==> config.mk <==
export PLATFORM = asap7
export DESIGN_NAME = stream_raster_gen
export DESIGN_NICKNAME = d
export VERILOG_FILES = /design/src/rtl/stream_raster_gen_pkg.sv /design/src/rtl/stream_raster_gen_raster_counter.sv /design/src/rtl/stream_raster_gen.sv
export SDC_FILE = /design/constraint.sdc
export NUM_CORES = 1
export LEC_CHECK = 0
export ABC_CLOCK_PERIOD_IN_PS = 160
export BUFFER_PORTS_ARGS = -buffer_cell BUFx4_ASAP7_75t_R
export CAP_MARGIN = 10
export CORE_MARGIN = 0.5
export CORE_UTILIZATION = 47
export CORNER = BC
export CTS_CLUSTER_SIZE = 25
export DETAILED_ROUTE_END_ITERATION = 10
export GPL_ROUTABILITY_DRIVEN = 0
export GPL_TIMING_DRIVEN = 0
export PLACE_DENSITY = 0.75
export SKIP_LAST_GASP = 1
export SLEW_MARGIN = 5
export SYNTH_ARGS = -nofsm -noshare
export SYNTH_HDL_FRONTEND = slang
export SYNTH_SLANG_ARGS = --single-unit
==> constraint.sdc <==
# times in ps, capacitances in fF
create_clock -name clock -period 160 [get_ports clock]
set_input_delay 0 -clock clock [delete_from_list [all_inputs] [get_ports clock]]
set_output_delay 0 -clock clock [all_outputs]
set_load 0.5 [all_outputs]
==> src/rtl/stream_raster_gen_pkg.sv <==
// +--------------------------------------------------------------------+
// | stream_raster_gen_pkg                                              |
// | Shared FSM encoding and ceiling-log2 helper for raster stages.     |
// | Revision: 1.0                                                      |
// +--------------------------------------------------------------------+
`default_nettype none

package stream_raster_gen_pkg;

    localparam logic [0:0] WAIT_SOF = 1'b0;
    localparam logic [0:0] RUN      = 1'b1;

    // Never returns less than 1 so a degenerate dimension still yields a legal vector.
    function automatic int clog2(input int value);
        int result;
        result = 0;
        while ((1 << result) < value) begin
            result = result + 1;
        end
        if (result == 0) begin
            result = 1;
        end
        return result;
    endfunction

endpackage

`default_nettype wire

==> src/rtl/stream_raster_gen_raster_counter.sv <==
// +--------------------------------------------------------------------+
// | raster_counter                                                     |
// | Enable-gated row/column wrap counter over a full frame raster.     |
// | Revision: 1.0                                                      |
// +--------------------------------------------------------------------+
`default_nettype none

module raster_counter
    import stream_raster_gen_pkg::*;
#(
    parameter int FRAME_HEIGHT = 4,
    parameter int FRAME_WIDTH  = 6,
    parameter int VCNT_WIDTH   = clog2(FRAME_HEIGHT),
    parameter int HCNT_WIDTH   = clog2(FRAME_WIDTH)
) (
    input  logic                  clock,
    input  logic                  n_rst,
    input  logic                  clear,
    input  logic                  advance,
    output logic [VCNT_WIDTH-1:0] vc,
    output logic [HCNT_WIDTH-1:0] hc
);

    logic [VCNT_WIDTH-1:0] base_v;
    logic [HCNT_WIDTH-1:0] base_h;
    logic [VCNT_WIDTH-1:0] next_v;
    logic [HCNT_WIDTH-1:0] next_h;

    // clear together with advance steps from (0,0), i.e. lands on the slot after origin.
    always_comb begin
        base_v = clear ? '0 : vc;
        base_h = clear ? '0 : hc;
        next_v = base_v;
        next_h = base_h;
        if (advance) begin
            if (base_h == HCNT_WIDTH'(FRAME_WIDTH - 1)) begin
                next_h = '0;
                if (base_v == VCNT_WIDTH'(FRAME_HEIGHT - 1)) begin
                    next_v = '0;
                end else begin
                    next_v = base_v + VCNT_WIDTH'(1);
                end
            end else begin
                next_h = base_h + HCNT_WIDTH'(1);
            end
        end
    end

    always_ff @(posedge clock or negedge n_rst) begin
        if (!n_rst) begin
            vc <= '0;
            hc <= '0;
        end else begin
            vc <= next_v;
            hc <= next_h;
        end
    end

endmodule

`default_nettype wire

==> src/rtl/stream_raster_gen.sv <==
// +--------------------------------------------------------------------+
// | stream_raster_gen                                                  |
// | Re-times a compact pixel stream onto the frame raster with blanks. |
// | Optional macro: STREAM_RASTER_GEN_SOF_CHECK_EN (sof_err + resync). |
// | Revision: 1.0                                                      |
// +--------------------------------------------------------------------+
`default_nettype none

module stream_raster_gen
    import stream_raster_gen_pkg::*;
#(
    parameter int BIT_WIDTH    = 8,
    parameter int IMAGE_HEIGHT = 3,
    parameter int IMAGE_WIDTH  = 4,
    parameter int FRAME_HEIGHT = 4,
    parameter int FRAME_WIDTH  = 6,
    parameter int VCNT_WIDTH   = clog2(FRAME_HEIGHT),
    parameter int HCNT_WIDTH   = clog2(FRAME_WIDTH)
) (
    input  logic                  clock,
    input  logic                  n_rst,
    input  logic [BIT_WIDTH-1:0]  in_pixel,
    input  logic                  in_sof,
    input  logic                  in_valid,
    output logic                  in_ready,
`ifdef STREAM_RASTER_GEN_SOF_CHECK_EN
    output logic                  sof_err,
`endif
    output logic [BIT_WIDTH-1:0]  out_pixel,
    output logic [VCNT_WIDTH-1:0] out_vcnt,
    output logic [HCNT_WIDTH-1:0] out_hcnt,
    output logic                  out_enable
);

    logic [0:0]            state;
    logic [0:0]            state_next;
    logic [VCNT_WIDTH-1:0] vc;
    logic [HCNT_WIDTH-1:0] hc;
    logic                  image_slot;
    logic                  at_origin;
    logic                  fire;
    logic                  restart;
    logic                  err_set;
    logic [BIT_WIDTH-1:0]  emit_pix;
    logic [VCNT_WIDTH-1:0] emit_v;
    logic [HCNT_WIDTH-1:0] emit_h;

    assign image_slot = (int'(vc) < IMAGE_HEIGHT) && (int'(hc) < IMAGE_WIDTH);
    assign at_origin  = (vc == '0) && (hc == '0);

    always_comb begin
        state_next = state;
        in_ready   = 1'b0;
        fire       = 1'b0;
        restart    = 1'b0;
        err_set    = 1'b0;
        emit_pix   = '0;
        case (state)
            WAIT_SOF: begin
                in_ready = 1'b1;
                emit_pix = in_pixel;
                if (in_valid && in_sof) begin
                    fire       = 1'b1;
                    restart    = 1'b1;
                    state_next = RUN;
                end
            end
            RUN: begin
                if (image_slot) begin
                    in_ready = 1'b1;
                    fire     = in_valid;
                    emit_pix = in_pixel;
`ifdef STREAM_RASTER_GEN_SOF_CHECK_EN
                    restart  = in_valid && in_sof && !at_origin;
                    err_set  = in_valid && (in_sof != at_origin);
`endif
                end else begin
                    // Blanking slots are emitted unconditionally; input waits.
                    fire = 1'b1;
                end
            end
            default: state_next = WAIT_SOF;
        endcase
        emit_v = restart ? '0 : vc;
        emit_h = restart ? '0 : hc;
    end

    raster_counter #(
        .FRAME_HEIGHT (FRAME_HEIGHT),
        .FRAME_WIDTH  (FRAME_WIDTH),
        .VCNT_WIDTH   (VCNT_WIDTH),
        .HCNT_WIDTH   (HCNT_WIDTH)
    ) u_raster_counter (
        .clock   (clock),
        .n_rst   (n_rst),
        .clear   (restart),
        .advance (fire),
        .vc      (vc),
        .hc      (hc)
    );

    always_ff @(posedge clock or negedge n_rst) begin
        if (!n_rst) begin
            state      <= WAIT_SOF;
            out_pixel  <= '0;
            out_vcnt   <= '0;
            out_hcnt   <= '0;
            out_enable <= 1'b0;
        end else begin
            state      <= state_next;
            out_enable <= fire;
            if (fire) begin
                out_pixel <= emit_pix;
                out_vcnt  <= emit_v;
                out_hcnt  <= emit_h;
            end
        end
    end

`ifdef STREAM_RASTER_GEN_SOF_CHECK_EN
    always_ff @(posedge clock or negedge n_rst) begin
        if (!n_rst) begin
            sof_err <= 1'b0;
        end else if (err_set) begin
            sof_err <= 1'b1;
        end
    end
`else
    logic unused_err;
    assign unused_err = err_set ^ at_origin;
`endif

endmodule

`default_nettype wire
==> impl_metrics.py, run 1 <==
metrics = {
    "status": {
        "outcome": "finished clean",
    },
    "grt": {
        "grt_max_degree": 21,
        "grt_pass1_wl_um": 425,
        "grt_usage_pct": 8.01,
        "gr-total-overflow": 0,
        "grt_pass1_vias": 1008,
    },
    "critical_path": {
        "endpoint_kind": "flop",
        "r2r_setup_slack_ps": 4,
        "cp.arrival_ps": 177,
        "crit_chain": "OR2x2 -> AO32x1 -> BUFx6f -> BUFx12f -> AO21x1 -> OA21x2",
        "cp-start-kind": "flop",
        "worst_path_max_delay_cell": "DFFASRHQNx1",
        "cpPeakStageDelay_ps": 46,
        "cp.required_ps": 181,
        "critPathKind": "reg -> reg",
        "critPathMaxFanout": 10,
    },
    "power": {
        "ir_drop_mv": 23.4,
        "total_power_w": 0.00102,
        "leakage_nw": 9.56,
        "powerDensity_nw_per_um2": 50100,
    },
    "clock_network": {
        "clk_path_buf_depth": 2,
        "root_buffer": "BUFx2",
        "cts_max_level": 1,
        "cts_tree": "done",
        "cts_sinks": 20,
        "cts_buffers": 3,
        "clock_latency_ps": 33,
        "clk_pin_slew_ps": 23,
    },
    "floorplanning": {
        "die_w_um": 6.47,
        "dieHeight_um": 6.47,
        "num_io_pins": 27,
        "fp.dieArea_um2": 41.8,
        "core_um2": 29.2,
        "rows": 20,
        "start_util_pct": 48.2,
    },
    "cells_and_area": {
        "fin_nets": 175,
        "drive_gt1_share_pct": 42.9,
        "area_growth_pct": 45.6,
        "antenna_cells": 0,
    },
    "synthesis": {
        "synth_area_leader_cell": "DFFASRHQNx1",
        "synth-seq-area-share_pct": 54.0,
        "synth_area_per_cell_um2": 0.151,
        "synthTopCellsByArea": "DFFASRHQNx1 (54%), AO21x1 (6.9%), INVx1 (6.5%), OA21x2 (5.8%), AO32x1 (4.2%)",
        "ys_ff_latch": 20,
        "syn_inst": 93,
        "async_flop_share_pct": 100,
        "yosys_most_used_dff": "DFFASRHQNx1",
        "synth_comb_area_leader": "compound AO/OA/AOI/OAI gates",
        "yosys_warnings": 1,
        "synth_cell_type_count": 23,
        "yosys.area.top_type_share_pct": 54.0,
        "yosysMostFrequentCell": "INVx1",
        "synth_xor_area_share_pct": 3.43,
        "synth_common_cells": "INVx1 (21), DFFASRHQNx1 (20), AO21x1 (11), OA21x2 (8)",
        "synth-compound-area-share_pct": 21.5,
        "yosys.area_share.simple_pct": 9.03,
        "synth-adder-area-share_pct": 0,
        "synth_area_um2": 14.0,
    },
    "timing": {
        "slew_violations": 0,
        "skew_ps": 2.84,
        "finalCriticalPeriod_ps": 156,
        "setup_viol": 0,
        "worst_pin_slew_ps": 63.1,
        "fmax_mhz": 6420,
        "hold_ws_ps": 4.81,
        "final_hold_viol_count": 0,
        "period_share_pct": 97.3,
        "max_slew_margin_pct": 80.3,
        "rsz0062_at_grt": "no",
    },
    "placement": {
        "portBuffers": 26,
        "dpl.hpwl_um": 178,
    },
    "drt": {
        "drt_iter0_drc": 37,
        "drc": 0,
        "routedWlPerCell_um": 1.21,
        "final_antenna_net_count": 0,
        "num_vias": 1089,
        "viasPerCell": 5.42,
        "dr.pass1.iters": 2,
        "drt_wl_total_um": 243,
    },
    "job": {
        "cap_violations": 0,
    },
    "hold_path": {
        "hold_class": "in -> reg",
    },
}
[path summary, 6_finish.rpt]
kind | startpoint | to | depth (start not counted)
max | u_raster_counter.vc[0] | out_pixel[6] | 6
min | in_pixel[5] | out_pixel[5] | 4
max reg2reg | u_raster_counter.vc[0] | out_pixel[6] | 6
min reg2reg | out_hcnt[0] | out_hcnt[0] | 2
max in group asynchronous | n_rst | state | 4
min in group asynchronous | n_rst | out_pixel[5] | 4
[flip-flops by register name, indices dropped and copies added, names as in the netlist]
signal	count
u_raster_counter.hc	3
state	1
out_vcnt	2
out_enable	1
out_hcnt	3
u_raster_counter.vc	2
out_pixel	8
[routing by layer]
layer	GRT usage (%)	wire length, um	part of all wire, %
M6	0	0	0
M7	0	0	0
M4	2.11	18	7.4
M2	17.5	84	35
M5	3.60	13	5.3
M3	16.4	127	52
[cell families after synthesis]
family,after synthesis
compound gates,28
buf+inv,27
flops,20
simple gates,14
xor+xnor,3
other cells,1
[cell type report]
cell class / count / area, um2
Tap cell: 40 / 1.17
Inverter: 22 / 0.977
Fill cell: 153 / 8.72
Clock buffer: 3 / 0.219
Tie cell: 20 / 0.875
Sequential cell: 20 / 7.58
Buffer: 5 / 0.685
Timing Repair Buffer: 46 / 4.17
Multi-Input combinational cell: 45 / 4.77
[cells in the final DEF, fill, tap and decap left out, drive strengths merged, types with 3 or more instances in the layout]
master,count
AO21,11
AO32,5
BUF,54
DFFASRHQN,20
INV,22
NOR2,5
OA21,8
TIEHI,20
XNOR2,3
[where the power goes]
part / leakage [nW] / total, W / internal [W] / switching, W
Combinational: 7.09 / 0.000596 / 0.000363 / 0.000233
Sequential: 2.34 / 0.000349 / 0.000316 / 0.0000331
Clock: 0.130 / 0.0000788 / 0.0000257 / 0.0000530
Total: 9.56 / 0.00102 / 0.000704 / 0.000319
[worst max-delay path, delay by kind of cell, from the launching register on]
kind	cells	cell delay (ps)
buffers and inverters	2	31
flip-flops	1	45
AND/OR/NAND/NOR	1	19
AO/OA/AOI/OAI	3	47
[timing repair]
item                                   in CTS  in global routing
gates resized for setup                     0                  1
setup buffers                               2                  2
hold buffers                               16                  0
setup endpoints to repair                  11                  6
endpoints found under the hold margin      30                  0
[per-stage QoR]
step | cells | setup slack, ps | util, % | area [um2] | setup TNS, ps
final | 201 | 4.31 | 70.1 | 20.4 | 0
after global routing | 201 | 0.731 | 70.1 | 20.4 | 0
after CTS | 199 | 2.89 | 69.5 | 20.3 | 0
after detailed placement | 178 | -4.33 | 64.1 | 18.7 | -32.4
after global placement | 178 | -3.58 | 64.1 | 18.7 | -25.0
after floorplan | 112 | 0.444 | - | 14.9 | 0
No activity file was read; power rests on OpenSTA's default activity.
==> inputs of run 2 (changes only) <==
--- a/config.mk
+++ b/config.mk
@@ -8,14 +8,16 @@
 export ABC_CLOCK_PERIOD_IN_PS = 160
 export BUFFER_PORTS_ARGS = -buffer_cell BUFx4_ASAP7_75t_R
 export CAP_MARGIN = 10
+export CELL_PAD_IN_SITES_DETAIL_PLACEMENT = 0
+export CELL_PAD_IN_SITES_GLOBAL_PLACEMENT = 1
 export CORE_MARGIN = 0.5
-export CORE_UTILIZATION = 47
+export CORE_UTILIZATION = 38
 export CORNER = BC
 export CTS_CLUSTER_SIZE = 25
 export DETAILED_ROUTE_END_ITERATION = 10
 export GPL_ROUTABILITY_DRIVEN = 0
 export GPL_TIMING_DRIVEN = 0
-export PLACE_DENSITY = 0.75
+export PLACE_DENSITY_LB_ADDON = 0.1
 export SKIP_LAST_GASP = 1
 export SLEW_MARGIN = 5
 export SYNTH_ARGS = -nofsm -noshare
==> run 2 against run 1 <==
Effect of this change:
- total power up 3.5%
- final cell count up 3.0%
- clock-buffer cell count up 1
- sequential cell count unchanged
- highest routed layer unchanged
- core utilization down 12 points
- global-route usage down 0.66 points
- largest power group unchanged
- clock power up 41%
- clock skew up 0.27 ps
- worst setup slack worse by 0.46 ps
- fmax down 0.29%
==> impl_metrics.py, run 2 (same netlist as run 1, synthesis figures left out) <==
metrics = {
    "clock_network": {
        "clk_path_buf_depth": 2,
        "clock_latency_ps": 34,
        "cts_buffers": 3,
        "root_buffer": "BUFx2",
        "cts_max_level": 1,
        "cts_tree": "done",
        "cts_sinks": 20,
        "clk_pin_slew_ps": 26,
    },
    "critical_path": {
        "cp.required_ps": 183,
        "critPathMaxFanout": 10,
        "endpoint_kind": "flop",
        "worst_path_max_delay_cell": "DFFASRHQNx1",
        "cp-start-kind": "flop",
        "cp.arrival_ps": 179,
        "cpPeakStageDelay_ps": 46,
        "reg2regPathDepth": 5,
        "critPathKind": "reg -> reg",
        "crit_chain": "OR2x2 -> AO32x1 -> BUFx6f -> BUFx12f -> XNOR2x2",
    },
    "drt": {
        "drc": 0,
        "viasPerCell": 5.16,
        "dr.pass1.iters": 3,
        "drt_iter0_drc": 7,
        "routedWlPerCell_um": 1.25,
        "drt_wl_total_um": 259,
        "num_vias": 1068,
        "final_antenna_net_count": 0,
    },
    "floorplanning": {
        "start_util_pct": 39.4,
        "fp.dieArea_um2": 50.1,
        "dieHeight_um": 7.08,
        "die_w_um": 7.08,
        "num_io_pins": 27,
        "core_um2": 35.6,
        "rows": 22,
    },
    "timing": {
        "rsz0062_at_grt": "yes",
        "fmax_mhz": 6400,
        "final_hold_viol_count": 0,
        "slew_violations": 0,
        "finalCriticalPeriod_ps": 156,
        "period_share_pct": 97.6,
        "worst_pin_slew_ps": 66.3,
        "setup_viol": 0,
        "skew_ps": 3.11,
        "max_slew_margin_pct": 79.3,
        "tns_ps": 0,
    },
    "grt": {
        "grt_max_degree": 21,
        "grt_pass1_vias": 1060,
        "gr-total-overflow": 0,
        "grt_usage_pct": 7.36,
        "grt_pass1_wl_um": 450,
    },
    "cells_and_area": {
        "area_growth_pct": 48.4,
        "multi_input_area_um2": 4.77,
        "final_common_cell": "BUFx4",
        "register_area_um2": 7.58,
        "fin_nets": 176,
        "fin_cells": 207,
        "final_cell_area_um2": 20.8,
        "largest_reg_flops": 8,
        "drive_gt1_share_pct": 43.6,
        "fillers": 212,
        "mostFrequentLayoutCells": "BUFx4 (26), INVx1 (21), BUFx2 (20), DFFASRHQNx1 (20), TIEHIx1 (20)",
        "top_register": "out_pixel",
        "largestRegisters": "out_pixel x8, out_hcnt x3, u_raster_counter.hc x3",
        "antenna_cells": 0,
    },
    "power": {
        "swShare_pct": 30.5,
        "seqPwrFrac_pct": 32.8,
        "leakage_nw": 9.81,
        "combPwrFrac_pct": 56.7,
        "clockPowerShare_pct": 10.5,
        "powerDensity_nw_per_um2": 50900,
        "power_switching_w": 0.000323,
        "cellInternalPower_w": 0.000737,
        "ir_drop_mv": 11.0,
    },
    "placement": {
        "place_area_um2": 18.8,
        "portBuffers": 26,
        "post-place-cells": 182,
        "dpl.hpwl_um": 180,
    },
    "hold_path": {
        "hold-path-cell-count": 4,
        "hold_class": "in -> reg",
    },
    "status": {
        "outcome": "finished clean",
    },
    "job": {
        "cap_violations": 0,
    },
}
-- run 2: changes by cell type in the layout (fill, tap and decap cells not counted), sizes merged --
cell,previous run,this run
BUF,54,56
-- run 2: path summary, 6_finish.rpt --
kind	start	to	slack (ps)
min	in_pixel[0]	out_pixel[0]	3
max	u_raster_counter.vc[1]	u_raster_counter.hc[0]	4
min in group asynchronous	n_rst	out_pixel[6]	7
max in group asynchronous	n_rst	out_vcnt[1]	134
max reg2reg	u_raster_counter.vc[1]	u_raster_counter.hc[0]	4
min reg2reg	out_vcnt[0]	out_vcnt[0]	46
-- run 2: power by group through the flow --
stage / clock network [W] / registers, W / logic (W)
after global routing: 0.000117 / 0.000351 / 0.000631
after global placement: 0 / 0.000364 / 0.000556
after CTS: 0.000114 / 0.000348 / 0.000597
final: 0.000111 / 0.000347 / 0.000601
after detailed placement: 0 / 0.000365 / 0.000561
after floorplan: 0 / 0.000359 / 0.000395
-- run 2: metrics by stage --
step           worst slack (ps)  total power (W)  hold WS (ps)  utilization (%)
2_1_floorplan             0.444         0.000754         -16.9                -
3_3_place_gp              -7.59         0.000920          8.90             52.8
3_5_place_dp              -8.02         0.000926          9.05             52.8
4_1_cts                    2.13          0.00106          2.78             57.7
5_1_grt                   0.177          0.00110          2.75             58.5
6_report                   3.86          0.00106          3.26             58.5
-- run 2: area by class of cell --
type | instances | share of cell area (%)
timing repair buffer | 47 | 20.4
tie | 20 | 4.20
multi-input combinational | 45 | 22.9
clock buffer | 4 | 1.89
inverter | 22 | 4.76
sequential | 20 | 36.4
buffer | 5 | 3.29
tap | 44 | 6.16
-- run 2: critical path, delay by kind of cell (launching register included) --
kind,cells,cell delay (ps)
DFF,1,46
buffers and inverters,2,31
AOI/OAI and AO/OA,1,25
and+or+nand+nor,1,21
xor gates and xnor gates,1,20
-- run 2: routing by layer --
metal / GRT usage, % / vias up / wire length, um
M1: - / 422 / -
M2: 16.1 / 571 / 105
M3: 14.1 / 54 / 126
M4: 2.45 / 21 / 15
M5: 3.59 / 0 / 12
M6: 0 / 0 / 0
M7: 0 / - / 0
-- run 2: repair_timing --
action	4_1_cts	5_1_grt
resized for setup	0	2
cloned	0	0
setup endpoints to repair	15	10
hold buffers	16	0
hold endpoints to repair	30	0
setup buffers	2	3
==> inputs of run 3 (changes only) <==
--- a/config.mk
+++ b/config.mk
@@ -22,4 +22,6 @@
 export SLEW_MARGIN = 5
 export SYNTH_ARGS = -nofsm -noshare
 export SYNTH_HDL_FRONTEND = slang
+export SYNTH_HIERARCHICAL = 1
+export SYNTH_MINIMUM_KEEP_SIZE = 0
 export SYNTH_SLANG_ARGS = --single-unit
==> run 3 against run 2 <==
Effect of this change:
- the run now ends with negative setup slack unresolved
- first-iteration DRC count grew to 3.0 times the previous value
- via count grew 14%
- sequential cell count did not move
- design area rose by 9.0%
- routed wire length is 9.7% higher
- worst hold slack improved by 0.19 ps
- area after synthesis is 2.9% higher
- worst setup slack lost 14 ps
- non-clock buffer count grew 12
- final cell count rose by 5.8%
- combinational power increased by 4.5%
- critical path type unchanged
- largest cell class unchanged
- largest power group unchanged
==> impl_metrics.py, run 3 <==
metrics = {
    "drt": {
        "dr.pass1.iters": 3,
        "drt_wl_total_um": 284,
        "drt_iter0_drc": 21,
        "drc": 0,
        "viasPerCell": 5.56,
        "routedWlPerCell_um": 1.30,
        "final_antenna_net_count": 0,
        "num_vias": 1217,
    },
    "synthesis": {
        "yosys.area.top_type_share_pct": 52.5,
        "synth-adder-area-share_pct": 0,
        "synth-seq-area-share_pct": 52.5,
        "synth_comb_area_leader": "compound AO/OA/AOI/OAI gates",
        "syn_inst": 91,
        "yosys_warnings": 33,
        "synth-compound-area-share_pct": 26.8,
        "synth_common_cells": "DFFASRHQNx1 (20), INVx1 (20), OA21x2 (9), OA222x2 (8), AO22x2 (5)",
        "synth_area_per_cell_um2": 0.159,
        "synth_cell_type_count": 26,
        "synth_xor_area_share_pct": 2.32,
        "synthTopCellsByArea": "DFFASRHQNx1 (52%), OA222x2 (9.7%), OA21x2 (6.4%), INVx1 (6.1%), AO22x2 (5.0%)",
        "async_flop_share_pct": 100,
        "synth_area_leader_cell": "DFFASRHQNx1",
        "synth_area_um2": 14.4,
        "yosys_most_used_dff": "DFFASRHQNx1",
        "ys_ff_latch": 20,
        "yosys.area_share.simple_pct": 10.4,
    },
    "timing": {
        "setup_viol": 5,
        "rsz0062_at_grt": "yes",
        "slew_violations": 0,
        "hold_ws_ps": 3.45,
        "final_hold_viol_count": 0,
        "fmax_mhz": 5870,
        "setup_ws_ps": -10.4,
        "finalCriticalPeriod_ps": 170,
        "skew_ps": 2.46,
        "max_slew_margin_pct": 79.7,
        "period_share_pct": 106,
        "worst_pin_slew_ps": 64.9,
        "tns_ps": -32.9,
    },
    "cells_and_area": {
        "fin_cells": 219,
        "fin_nets": 189,
        "final_common_cell": "BUFx4",
        "largest_reg_flops": 8,
        "final_cell_area_um2": 22.7,
        "mostFrequentLayoutCells": "BUFx4 (25), BUFx2 (24), DFFASRHQNx1 (20), TIEHIx1 (20), INVx1 (17)",
        "antenna_cells": 0,
        "drive_gt1_share_pct": 59.4,
        "area_growth_pct": 57.1,
        "top_register": "out_pixel",
        "largestRegisters": "out_pixel x8, out_hcnt x3, u_raster_counter/hc x3",
        "fillers": 179,
    },
    "power": {
        "total_power_w": 0.00104,
        "ir_drop_mv": 12.0,
        "leakage_nw": 11.2,
        "powerDensity_nw_per_um2": 45700,
    },
    "grt": {
        "gr-total-overflow": 0,
        "grt_pass1_vias": 1147,
        "grt_max_degree": 21,
        "grt_usage_pct": 7.59,
        "grt_pass1_wl_um": 478,
    },
    "floorplanning": {
        "num_io_pins": 27,
        "dieHeight_um": 7.17,
        "fp.dieArea_um2": 51.4,
        "start_util_pct": 39.9,
        "core_um2": 36.2,
        "die_w_um": 7.17,
        "rows": 22,
    },
    "critical_path": {
        "cp.arrival_ps": 191,
        "critPathKind": "reg -> reg",
        "endpoint_kind": "flop",
        "critPathMaxFanout": 4,
        "cp-start-kind": "flop",
        "cp.required_ps": 180,
    },
    "clock_network": {
        "root_buffer": "BUFx2",
        "clk_pin_slew_ps": 23,
        "cts_tree": "done",
        "cts_buffers": 3,
        "clk_path_buf_depth": 2,
        "cts_max_level": 1,
        "cts_sinks": 20,
        "clock_latency_ps": 33,
    },
    "placement": {
        "portBuffers": 26,
        "dpl.hpwl_um": 198,
        "place_area_um2": 19.2,
        "post-place-cells": 179,
    },
    "status": {
        "violations": "negative setup slack",
        "outcome": "finished, violations left",
    },
    "job": {
        "cap_violations": 0,
    },
    "hold_path": {
        "hold_class": "in -> reg",
    },
}
==> run 3: worst max-delay path, cell delays in order, from the launching register on <==
cell and delay [ps]:
DFFASRHQNx1 48, INVx2 9, AOI211x1 17, AO21x2 25, INVx3 9, BUFx3 16, AND4x1 22, AO21x1 12
==> run 3: cell families (layout without fill, tap and decap cells) <==
family,count (synthesis),in the layout
compound gates,29,29
simple gates,15,15
other cells,2,20
xor+xnor,2,2
buf+inv,23,89
flops,20,20
==> run 3: power by group <==
group / internal [W] / switching [W] / total [W]
Combinational: 0.000397 / 0.000231 / 0.000628
Sequential: 0.000293 / 0.0000380 / 0.000331
Clock: 0.0000257 / 0.0000528 / 0.0000786
==> run 3: per-stage QoR <==
stage,utilization [%],worst slack [ps]
4_1_cts,59.9,-9.19
3_5_place_dp,53.1,-29.2
5_1_grt,62.6,-15.8
2_1_floorplan,-,-17.1
6_report,62.6,-10.4
3_3_place_gp,53.1,-27.8
==> run 3: layout make-up <==
| class | instances | area, um2 | share of cell area [%] |
|---|---|---|---|
| flip-flops and latches | 20 | 7.58 | 33.4 |
| multi-input cells | 46 | 5.95 | 26.2 |
| repair buffers | 63 | 5.66 | 24.9 |
| well taps | 44 | 1.28 | 5.65 |
| inverters | 22 | 1.05 | 4.62 |
| tie cells | 20 | 0.875 | 3.85 |
| clock buffers | 3 | 0.219 | 0.963 |
| plain buffers | 1 | 0.0875 | 0.385 |
==> run 3: routing by layer <==
layer	vias up	routed length [um]	global-route usage, %
M7	-	0	0
M1	464	-	-
M4	18	17	2.01
M2	678	104	16.3
M3	57	152	15.7
M6	0	0	0
M5	0	9	3.11
==> run 3: worst paths after layout <==
kind | slack (ps) | start | cells after the start | to
worst max-delay path | -10 | u_raster_counter/vc[1] | 7 | u_raster_counter/hc[2]
worst min-delay path | 3 | in_valid | 3 | out_pixel[7]
worst max register to register | -10 | u_raster_counter/vc[1] | 7 | u_raster_counter/hc[2]
worst min register to register | 46 | out_vcnt[0] | 2 | out_vcnt[0]
max in group asynchronous | 133 | n_rst | 4 | u_raster_counter/hc[0]
min in group asynchronous | 11 | n_rst | 4 | out_hcnt[2]
==> run 3: what timing repair did <==
item | 4_1_cts | 5_1_grt
pin swaps | 3 | 6
hold buffers | 15 | 6
setup endpoints to repair | 13 | 9
setup buffers | 12 | 4
resized for setup | 1 | 4
endpoints found under the hold margin | 29 | 6
cloned | 0 | 0
